[src/rtl/mux_arb_pkg.sv]
// rtl/mux_arb_pkg.sv - shared types and select constants for the 2:1 mux round-robin arbiter
package mux_arb_pkg;

  typedef enum logic [1:0] {
    IDLE   = 2'd0,
    GRANT0 = 2'd1,
    GRANT1 = 2'd2
  } arb_state_t;

  localparam logic SEL_A0 = 1'b0;
  localparam logic SEL_A1 = 1'b1;

endpackage

[src/rtl/rr_pick2.sv]
// rtl/rr_pick2.sv - combinational 2-way round-robin picker
module rr_pick2
  import mux_arb_pkg::*;
(
  input  logic req0,
  input  logic req1,
  input  logic last,
  output logic gnt_valid,
  output logic gnt_sel
);

  always_comb begin
    gnt_valid = req0 | req1;
    gnt_sel   = SEL_A0;
    // On contention the requester not served last time wins.
    if (req0 && req1) begin
      gnt_sel = ~last;
    end else if (req1) begin
      gnt_sel = SEL_A1;
    end
  end

endmodule

[src/rtl/two_to_1mux_rr_arbiter.sv]
// rtl/two_to_1mux_rr_arbiter.sv - round-robin sequencer driving the shared 2:1 mux select and output register
module two_to_1mux_rr_arbiter
  import mux_arb_pkg::*;
#(
  parameter int WIDTH = 8,
  parameter int CNT_W = 16
) (
  input  logic             clk,
  input  logic             rst,
  input  logic             req0,
  input  logic             req1,
  input  logic [WIDTH-1:0] a0,
  input  logic [WIDTH-1:0] a1,
  output logic             ack0,
  output logic             ack1,
  output logic             s0,
  output logic [WIDTH-1:0] y0,
  output logic             y_valid,
  input  logic             y_ready,
  output logic             busy,
  output logic [CNT_W-1:0] xfer_cnt
);

  arb_state_t state;
  arb_state_t state_nxt;
  logic       last;
  logic       gnt_valid;
  logic       gnt_sel;
  logic       load;
  logic       accept;

  rr_pick2 u_pick (
    .req0      (req0),
    .req1      (req1),
    .last      (last),
    .gnt_valid (gnt_valid),
    .gnt_sel   (gnt_sel)
  );

  always_comb begin
    state_nxt = state;
    load      = 1'b0;
    accept    = 1'b0;
    case (state)
      IDLE: begin
        if (gnt_valid) begin
          state_nxt = (gnt_sel == SEL_A1) ? GRANT1 : GRANT0;
          load      = 1'b1;
        end
      end
      GRANT0, GRANT1: begin
        if (y_valid && y_ready) begin
          state_nxt = IDLE;
          accept    = 1'b1;
        end
      end
      default: state_nxt = IDLE;
    endcase
  end

  // last resets to 1 so requester 0 wins the first contention.
  always_ff @(posedge clk or posedge rst) begin
    if (rst) begin
      state    <= IDLE;
      s0       <= SEL_A0;
      y0       <= '0;
      y_valid  <= 1'b0;
      ack0     <= 1'b0;
      ack1     <= 1'b0;
      xfer_cnt <= '0;
      last     <= 1'b1;
    end else begin
      state <= state_nxt;
      ack0  <= load && (gnt_sel == SEL_A0);
      ack1  <= load && (gnt_sel == SEL_A1);
      if (load) begin
        s0      <= gnt_sel;
        y0      <= (gnt_sel == SEL_A1) ? a1 : a0;
        y_valid <= 1'b1;
        last    <= gnt_sel;
      end else if (accept) begin
        y_valid  <= 1'b0;
        xfer_cnt <= xfer_cnt + CNT_W'(1);
      end
    end
  end

  assign busy = (state != IDLE);

endmodule

[config.mk]
export PLATFORM = asap7
export DESIGN_NAME = two_to_1mux_rr_arbiter
export DESIGN_NICKNAME = d
export VERILOG_FILES = /design/src/rtl/mux_arb_pkg.sv /design/src/rtl/rr_pick2.sv /design/src/rtl/two_to_1mux_rr_arbiter.sv
export SDC_FILE = /design/constraint.sdc
export NUM_CORES = 1
export LEC_CHECK = 0
export BUFFER_PORTS_ARGS = -buffer_cell BUFx2_ASAP7_75t_R
export CAP_MARGIN = 25
export CORE_ASPECT_RATIO = 1.4
export CORE_UTILIZATION = 44
export CORNER = TC
export CTS_CLUSTER_DIAMETER = 10
export DETAILED_ROUTE_END_ITERATION = 16
export PLACE_DENSITY = 0.7
export SYNTH_ARGS = -nofsm -noshare
export SYNTH_HDL_FRONTEND = slang
export SYNTH_SLANG_ARGS = --single-unit
export TNS_END_PERCENT = 10
[constraint.sdc]
# times in ps, capacitances in fF
create_clock -name clk -period 290 [get_ports clk]
set_input_delay 58 -clock clk [delete_from_list [all_inputs] [get_ports clk]]
set_output_delay 58 -clock clk [all_outputs]
set_load 10 [all_outputs]
==> results.md, run 1 <==
* Status: finished clean
* # IOs at 50
* Reg2Reg Depth at 5
* Register area share after synthesis at 51.2%
* # setup viols final at 0
* Vias in the first global route at 1560
* Hold buffers post-CTS at 0
* Flop pwr share at 30.7%
* Synth Cell Area at 23.0 sq um
* Number of vias in the routed layout at 1605
* Total GRT Usage at 6.41%
* CP startpoint kind: register
* Die X at 8.11 um
* Clock skew at 4.55 ps
* Proportion of layout cells with a drive suffix above 1 at 39.7%
* Core area at 50.6 sq um
* Grt total ovfl at 0
* DR WL M4 at 39 um
* P per Cell Area at 24600 nW/um^2
* Top routing layer in use: M5
* Tmin final at 274 ps
* Synth Instances at 155
* Internal power at 0.386 mW
* First-pass GRT wire length at 691 um
* Pin count of the biggest net entering global routing at 20
* Placer Congestion at 0.519
* Hold Violations, Final at 0
* Final worst path period share at 94.4%
* Max Root-Sink Buffers at 2
* Crit path DAT at 216 ps
* Crit path buf inv count at 2
* Area Overhead vs Synth at 32.8%
* Post-CTS setup buffer count at 0
* CP Capture Type: primary output
* Die area at 85.5 sq um
* CP delay by family, top: flip-flops
* Clock insertion delay at the later pin of the skew report at 50 ps
* DRC at 0
* Netlist cell types at 19
* Antenna cells at 0
* Syn Area/Cell at 0.148 sq um
* Number of cells on the critical path at 3
* Synth top area share at 51.2%
* Largest cells by area after synthesis: DFFASRHQNx1, XNOR2x2, INVx1, OA211x2, AO21x1
* Max Slew Vio Count at 0
* CTS root buf: BUFx2
* Worst slew margin at 54.3%
* Gate power share at 58.0%
* Worst IR Drop VDD at 3.66 mV
* Vias per cell at 5.28
* Setup Crit Path Kind: register to primary output
* Most frequent cells in the layout: BUFx2, INVx1, DFFASRHQNx1, TIEHIx1
* PostCTS Resize Cnt at 0
* Die H at 10.5 um
* Post-DP HPWL at 330 um
* Clock Sinks at 31
* Layout Nets at 263
* Unrepaired setup endpoints after global routing: false
* Final wirelength at 422 um
* Initial Utilization at 45.4%
* Largest stage delay, worst path at 77 ps
* Critical-path top delay cell: DFFASRHQNx1
* TritonCTS clock tree: done
* Wl on M2 at 161 um
* Synth Register Bits at 31
* Most common cell after layout, fill and taps aside: BUFx2
* M3 Wirelength at 204 um
* Number of H-tree levels at 2
* 1st-iter DRT viols at 36
* Clk pin slew, worst setup/hold paths at 30 ps
* Net Switching at 0.364 mW
* P_leak at 18.6 nW
* Post-DRT Antenna Nets at 0
* FMAX at 3650 MHz
* Row cnt at 31
* Worst EP required at 232 ps
* Worst Max-Slew Pin Slew at 146 ps
* Post-synth ARST share at 100%
* Filler instances at 282
* DR WL/cell at 1.39 um
* # Max-Cap Violations at 0
* Hold Crit Class: primary input to async pin
* Synth warnings at 1
* Pre-Repair DR Iteration Count at 4
* I/O Buffers at 49
* CTS Buf Count at 5
* Main synth FF type: DFFASRHQNx1
* Final core utilization at 60.2%
* Switching Fraction at 48.5%
* CP Max Fanout at 5
* Synth area leader: DFFASRHQNx1
* Clock power share at 11.2%
* Sum Neg Setup Slack at 0 ps
* Critical path cell sequence: AND2x2 > INVx1 > BUFx2
==> final cells by class <==
class                           count  area [sq um]  area share [%]
Multi-Input combinational cell     84          9.24            30.3
Tap cell                           62          1.81            5.93
Inverter                           34          1.49            4.88
Timing Repair Buffer               55          4.10            13.4
Tie cell                           31          1.36            4.45
Clock buffer                        7         0.744            2.44
Sequential cell                    31          11.8            38.5
==> flip-flops by register name, summed over array words and instances (netlist names) <==
signal	count
xfer_cnt	16
y0	8
state	2
ack0	1
ack1	1
last	1
s0	1
y_valid	1
==> path summary, 6_finish.rpt <==
kind / start / endpoint / slack, ps
worst max-delay path: state[1] / busy / 16
worst min-delay path: rst / y0[1] / 26
worst max register to register: state[1] / xfer_cnt[15] / 23
worst min register to register: y0[2] / y0[2] / 69
max in group asynchronous: rst / xfer_cnt[4] / 175
min in group clk: y_ready / state[0] / 42
==> worst reg2reg max path, stage delays in order (launching register included) <==
cell and delay (ps):
DFFASRHQNx1 76, XNOR2x2 43, OR4x1 41, BUFx3 29, OR3x1 34, XNOR2x2 29
==> metrics by stage <==
step                cell area, sq um  hold WS, ps  cells  setup slack [ps]  total power [mW]
floorplan                       24.3         69.0    185              21.6             0.586
global placement                29.7         69.8    297              26.5             0.670
detailed placement              29.7         70.2    297              23.3             0.672
CTS                             30.5         26.3    304              13.7             0.755
global route                    30.5         27.0    304              6.82             0.775
finish                          30.5         26.4    304              16.4             0.750
==> logic make-up (layout without fill, tap and decap cells) <==
family,Yosys count,in the layout,synth area share [%]
compound gates,34,34,15.3
xor+xnor,15,15,10.7
buf+inv,39,96,8.38
flops,31,31,51.2
other cells,1,31,0.190
simple gates,35,35,14.2
==> power groups by stage <==
stage                     Sequential [mW]  Clock [mW]  Combinational, mW
after floorplan                     0.235           0              0.351
after global placement              0.234           0              0.436
after detailed placement            0.235           0              0.437
after CTS                           0.231      0.0862              0.438
after global routing                0.234      0.0889              0.451
final                               0.230      0.0841              0.435
==> per-layer routing <==
| metal | track usage, % | vias up |
|---|---|---|
| M5 | 2.72 | 0 |
| M3 | 13.1 | 86 |
| M2 | 13.3 | 861 |
| M1 | - | 635 |
| M4 | 2.35 | 23 |
| M7 | 0 | - |
| M6 | 0 | 0 |
==> Yosys cell counts (all sizes together) (2+ instances only) <==
library cell	count
AO21	11
INV	34
OA21	9
OA211	9
DFFASRHQN	31
OR3	7
NAND2	10
XNOR2	15
NOR2	2
OAI21	4
AND2	4
OR4	8
BUF	5
OR5	3
(Power assumes the default switching activity.)
==> run 2, diff against run 1 <==
--- a/config.mk
+++ b/config.mk
@@ -13,6 +13,7 @@
 export CTS_CLUSTER_DIAMETER = 10
 export DETAILED_ROUTE_END_ITERATION = 16
 export PLACE_DENSITY = 0.7
+export SETUP_SLACK_MARGIN = 50.0
 export SYNTH_ARGS = -nofsm -noshare
 export SYNTH_HDL_FRONTEND = slang
 export SYNTH_SLANG_ARGS = --single-unit
==> run 2 against run 1 <==
- sequential share of layout area decreased by 1.0 points
- total power rose by 2.6%
- hold slack got worse by 3.7 ps
- critical endpoint is now xfer_cnt[7]
- highest routed layer unchanged
==> results.md, run 2 (synthesized netlist as in run 1, its figures left out) <==
* P_leak at 20.1 nW (+8.0%)
* Clock Sinks at 31 (unchanged)
* Worst Max-Slew Pin Slew at 151 ps (+4.81 ps)
* 1st-iter DRT viols at 13 (-64%)
* Sequential Area at 11.8 sq um (unchanged)
* Filler instances at 299 (+6.0%)
* Unrepaired setup endpoints after global routing: true
* Hold WS at 22.6 ps (-3.71 ps)
* P per Cell Area at 24600 nW/um^2 (-0.10%)
* First-pass GRT wire length at 719 um (+4.1%)
* Initial Utilization at 45.4% (unchanged)
* Worst slew margin at 52.8% (-1.5 points)
* Layout Nets at 270 (+2.7%)
* Clock power share at 10.6% (-0.6 points)
* Grt total ovfl at 0 (unchanged)
* Vias per cell at 5.33 (+0.90%)
* Pre-Repair DR Iteration Count at 2 (-2)
* Max reg flops at 16 (unchanged)
* Post-DP HPWL at 337 um (+2.0%)
* Smallest setup slack after layout at 22.1 ps (+5.73 ps)
* Clock insertion delay at the later pin of the skew report at 52 ps (+2 ps)
* Switching Fraction at 48.7% (+0.15 points)
* Crit path DAT at 303 ps (+87 ps)
* Post-DP Area at 29.8 sq um (+0.29%)
* Vias in the first global route at 1623 (+4.0%)
* Placer Congestion at 0.512 (-1.2%)
* DRC at 0 (unchanged)
* Setup Crit Path Kind: register to register
* Hold Violations, Final at 0 (unchanged)
* Hold Crit Class: primary input to async pin
* DR WL/cell at 1.38 um (-0.26%)
* Number of vias in the routed layout at 1662 (+3.6%)
* Die H at 10.5 um (unchanged)
* Die area at 85.5 sq um (unchanged)
* Sum Neg Setup Slack at 0 ps (unchanged)
* Pin count of the biggest net entering global routing at 21 (+5.0%)
* Gate power share at 59.7% (+1.7 points)
* Max Root-Sink Buffers at 2 (unchanged)
* Top Registers: xfer_cnt x16, y0 x8, state x2
* Flop pwr share at 29.6% (-1.1 points)
* Number of H-tree levels at 2 (unchanged)
* Multi-input logic area at 9.24 sq um (unchanged)
* TritonCTS clock tree: done
* CP Capture Type: register
* # Max-Cap Violations at 0 (unchanged)
* Final core utilization at 61.8% (+1.6 points)
* Post-DRT Antenna Nets at 0 (unchanged)
* CP startpoint kind: register
* Final instance area at 31.3 sq um (+2.7%)
* Fin cells at 312 (+2.6%)
* # setup viols final at 0 (unchanged)
* Clk pin slew, worst setup/hold paths at 34 ps (+5 ps)
* Biggest register: xfer_cnt
* Number of placed cells counting well taps at 298 (+0.34%)
* Most frequent cells in the layout: BUFx2, INVx1, DFFASRHQNx1, TIEHIx1
* Final worst path period share at 92.4% (-2.0 points)
* Core area at 50.6 sq um (unchanged)
* Final wirelength at 432 um (+2.4%)
* Max Slew Vio Count at 0 (unchanged)
* CTS root buf: BUFx2
* Internal power at 0.395 mW (+2.3%)
* FMAX at 3730 MHz (+2.1%)
* Worst EP required at 325 ps (+93 ps)
* Power Total at 0.769 mW (+2.6%)
* Antenna cells at 0 (unchanged)
* Proportion of layout cells with a drive suffix above 1 at 42.0% (+2.3 points)
* Most common cell after layout, fill and taps aside: BUFx2
* Clock skew at 5.59 ps (+1.04 ps)
* # IOs at 50 (unchanged)
* Net Switching at 0.374 mW (+2.9%)
* I/O Buffers at 49 (unchanged)
* Status: finished clean
* CP Max Fanout at 9 (+4)
* Total GRT Usage at 6.59% (+0.19 points)
* Die X at 8.11 um (unchanged)
* Worst slack at placement at 21.9 ps (-1.36 ps)
* CTS Buf Count at 5 (unchanged)
* Area Overhead vs Synth at 36.3%
* Worst IR Drop VDD at 4.08 mV (+12%)
* Tmin final at 268 ps (-5.73 ps)
* Row cnt at 31 (unchanged)
[run 2: changes by cell type in the layout (fill, tap and decap cells not counted)]
cell    delta
BUFx8      -1
BUFx3      +5
BUFx2      -1
INVx2      +1
INVx1      -1
BUFx6f     +3
INVx4      +2
[run 2: power groups by stage]
stage / combinational (mW) / sequential [mW] / clock, mW
2_1_floorplan: 0.351 / 0.235 / 0
3_3_place_gp: 0.440 / 0.232 / 0
3_5_place_dp: 0.442 / 0.233 / 0
4_1_cts: 0.456 / 0.228 / 0.0836
5_1_grt: 0.476 / 0.232 / 0.0870
6_report: 0.459 / 0.228 / 0.0818
[run 2: worst max-delay path: stages (launching register included)]
cell and delay, ps:
DFFASRHQNx1 65, BUFx3 21, XNOR2x2 35, OR4x1 44, BUFx6f 25, OR3x1 31
XNOR2x2 29
[run 2: area by class of cell]
type | instances | share of cell area [%]
Sequential cell | 31 | 37.5
Clock inverter | 2 | 0.559
Multi-Input combinational cell | 84 | 29.5
Tap cell | 62 | 5.78
Clock buffer | 6 | 1.82
Timing Repair Buffer | 62 | 15.6
Tie cell | 31 | 4.33
Inverter | 34 | 4.80
[run 2: worst paths after layout]
path / from / endpoint / slack [ps] / cells past startpoint
setup / recovery: state[1] / xfer_cnt[7] / 22 / 6
hold / removal: rst / y0[0] / 23 / 2
setup reg to reg: state[1] / xfer_cnt[7] / 22 / 6
hold reg to reg: y0[4] / y0[4] / 69 / 2
max in group asynchronous: rst / ack1 / 181 / 3
min in group clk: y_ready / state[0] / 37 / 3
[run 2: repair_timing]
action	4_1_cts	5_1_grt
hold buffers	0	0
endpoints found under the setup margin	37	39
setup buffers	4	2
resized for setup	5	0
gates cloned	0	0
[run 2: routing by layer]
layer  track usage, %  vias to the layer above  routed length [um]
M7                  0                        -                   0
M6                  0                        0                   0
M5               3.02                        0                  19
M4               2.50                       21                  40
M3               13.0                      101                 205
M2               13.9                      889                 166
M1                  -                      651                   -
==> run 3, diff against run 2 <==
--- a/config.mk
+++ b/config.mk
@@ -13,6 +13,7 @@
 export CTS_CLUSTER_DIAMETER = 10
 export DETAILED_ROUTE_END_ITERATION = 16
 export PLACE_DENSITY = 0.7
+export REMOVE_ABC_BUFFERS = 1
 export SETUP_SLACK_MARGIN = 50.0
 export SYNTH_ARGS = -nofsm -noshare
 export SYNTH_HDL_FRONTEND = slang
==> constraint.sdc (replaced) <==
# times in ps, capacitances in fF
create_clock -name clk -period 320 [get_ports clk]
set_input_delay 64 -clock clk [delete_from_list [all_inputs] [get_ports clk]]
set_output_delay 64 -clock clk [all_outputs]
set_load 10 [all_outputs]
==> run 3 against run 2 <==
- utilization decreased by 0.43 points
- first-iteration DRC count is 140% higher
- clock-buffer cell count is 2 higher
- global-route usage is 0.16 points lower
- critical path depth decreased by 1
- sequential share of layout area increased by 0.26 points
- design area is 0.70% lower
- hold slack improved by 21 ps
- via count is 2.7% lower
- fmax is 1.5% lower
- die area did not move
- largest cell class unchanged
- largest power group unchanged
==> results.md, run 3 (synthesized netlist as in run 1, its figures left out) <==
* Status: finished clean
* Gr busiest metal: M3
* Reg2reg end: xfer_cnt[7]
* Unrepaired setup endpoints after global routing: true
* Clock Sinks at 31 (unchanged)
* Gate power share at 58.3% (-1.4 points)
* Cell mode on critical path: XNOR2x2
* Post-DP HPWL at 316 um (-6.1%)
* M2 usage at 11.1% (-2.8 points)
* CP Capture Point: xfer_cnt[7]
* First-pass GRT wire length at 698 um (-2.9%)
* DR WL/cell at 1.35 um (-2.6%)
* Worst Max-Slew Pin Slew at 147 ps (-4.58 ps)
* P_leak at 19.7 nW (-2.1%)
* Power Total at 0.692 mW (-10%)
* Post-DRT Antenna Nets at 0 (unchanged)
* Die H at 10.5 um (unchanged)
* Final worst path period share at 85.0% (-7.3 points)
* Filler instances at 307 (+2.7%)
* Layout Nets at 268 (-0.74%)
* Row cnt at 31 (unchanged)
* Crit path DAT at 307 ps (+4 ps)
* Switching Fraction at 48.2% (-0.46 points)
* I/O Buffers at 49 (unchanged)
* Biggest register: xfer_cnt
* # IOs at 50 (unchanged)
* Initial Utilization at 45.4% (unchanged)
* Pin count of the biggest net entering global routing at 32 (+52%)
* Max reg flops at 16 (unchanged)
* Final instance area at 31.1 sq um (-0.70%)
* Critical path cell sequence: XNOR2x2 > OR4x2 > BUFx6f > OR3x1 > XNOR2x2
* CTS Buf Count at 5 (unchanged)
* FMAX at 3670 MHz (-1.5%)
* Reg2Reg Depth at 5 (-1)
* Hold buffers post-CTS at 0 (unchanged)
* Core area at 50.6 sq um (unchanged)
* Fin cells at 310 (-0.64%)
* Pre-Repair DR Iteration Count at 3 (+1)
* Most frequent cells in the layout: BUFx2, INVx1, DFFASRHQNx1, TIEHIx1
* Worst EP required at 355 ps (+30 ps)
* CP startpoint kind: register
* Max Root-Sink Buffers at 2 (unchanged)
* Die area at 85.5 sq um (unchanged)
* # Max-Cap Violations at 0 (unchanged)
* P per Cell Area at 22300 nW/um^2 (-9.3%)
* Post-DP Area at 29.5 sq um (-1.2%)
* Clock insertion delay at the later pin of the skew report at 50 ps (-3 ps)
* DRC at 0 (unchanged)
* Worst Setup SP: state[0]
* Setup Crit Path Kind: register to register
* Proportion of layout cells with a drive suffix above 1 at 41.5% (-0.47 points)
* Largest stage delay, worst path at 72 ps (+6 ps)
* Number of vias in the routed layout at 1617 (-2.7%)
* Worst slew margin at 54.2% (+1.4 points)
* Hold Violations, Final at 0 (unchanged)
* TritonCTS clock tree: done
* Max Slew Vio Count at 0 (unchanged)
* Number of placed cells counting well taps at 294 (-1.3%)
* Number of H-tree levels at 2 (unchanged)
* Multi-input logic area at 9.26 sq um (+0.16%)
* Die X at 8.11 um (unchanged)
* Internal power at 0.359 mW (-9.2%)
* CP Max Fanout at 8 (-1)
* Net Switching at 0.334 mW (-11%)
* # setup viols final at 0 (unchanged)
* CTS root buf: BUFx2
* Flop pwr share at 30.6% (+1.0 points)
* Tmin final at 272 ps (+4.22 ps)
* Grt total ovfl at 0 (unchanged)
* R2r setup slk at 48 ps (+26 ps)
* Clk pin slew, worst setup/hold paths at 29 ps (-6 ps)
* CP Capture Type: register
* Final wirelength at 418 um (-3.2%)
* Placer Congestion at 0.499 (-2.5%)
* Antenna cells at 0 (unchanged)
* Sequential Area at 11.8 sq um (unchanged)
* M3 Track Usage GR at 13.8% (+0.78 points)
* Area Overhead vs Synth at 35.4%
* Most common cell after layout, fill and taps aside: BUFx2
* Clock power share at 11.1% (+0.5 points)
* Clock skew at 4.10 ps (-1.49 ps)
* Top Registers: xfer_cnt x16, y0 x8, state x2
* Critical-path top delay cell: DFFASRHQNx1
* Vias per cell at 5.22 (-2.1%)
* Final core utilization at 61.4% (-0.43 points)
* Reg2reg start: state[0]
* 1st-iter DRT viols at 31 (+18)
* Worst IR Drop VDD at 2.98 mV (-27%)
* Sum Neg Setup Slack at 0 ps (unchanged)
* M4 Usage GRT at 2.88% (+0.38 points)
* Total GRT Usage at 6.44% (-0.16 points)
* Hold Crit Class: primary input to async pin
* Vias in the first global route at 1664 (+2.5%)
[run 3: through the flow]
step,setup WS [ps],hold slack [ps]
4_1_cts,46.5,44.9
3_5_place_dp,33.4,70.0
2_1_floorplan,32.7,69.0
6_report,47.9,43.9
3_3_place_gp,37.0,70.2
5_1_grt,44.3,42.6
[run 3: worst min path at each step]
| stage | end | slack (ps) | cells after the start |
|---|---|---|---|
| detailed placement | y0[0] | 70 | 2 |
| finish | y0[7] | 44 | 3 |
| global route | state[0] | 43 | 3 |
| global placement | y0[4] | 70 | 2 |
| floorplan | y0[0] | 69 | 2 |
| CTS | xfer_cnt[15] | 45 | 3 |
[run 3: final cells by class]
type | instances | share of cell area (%)
Sequential cell | 31 | 37.8
Multi-Input combinational cell | 84 | 29.8
Timing Repair Buffer | 60 | 14.9
Tap cell | 62 | 5.82
Inverter | 34 | 4.78
Tie cell | 31 | 4.36
Clock buffer | 8 | 2.53
[run 3: per-layer routing]
metal  vias up  part of all wire (%)  routed length [um]
M5           0                   9.1                  38
M4          35                   6.9                  29
M1         648                     -                   -
M6           0                     0                   0
M7           -                     0                   0
M3          77                    51                 213
M2         857                    33                 137
[run 3: what timing repair did]
item                                    4_1_cts  5_1_grt
pin swaps                                     5        3
endpoints found under the setup margin        8        5
resized for setup                             2        1
setup buffers                                 5        3
[run 3: worst max-delay path, delay by kind of cell (launching register included)]
kind,cells,cell delay [ps]
simple gates,2,88
xor+xnor,2,72
buf+inv,1,25
flops,1,72
[run 3: power groups by stage]
stage	clock network, mW	registers (mW)	logic (mW)
2_1_floorplan	0	0.217	0.309
3_3_place_gp	0	0.217	0.384
3_5_place_dp	0	0.218	0.385
4_1_cts	0.0777	0.212	0.399
5_1_grt	0.0815	0.215	0.417
6_report	0.0769	0.212	0.403
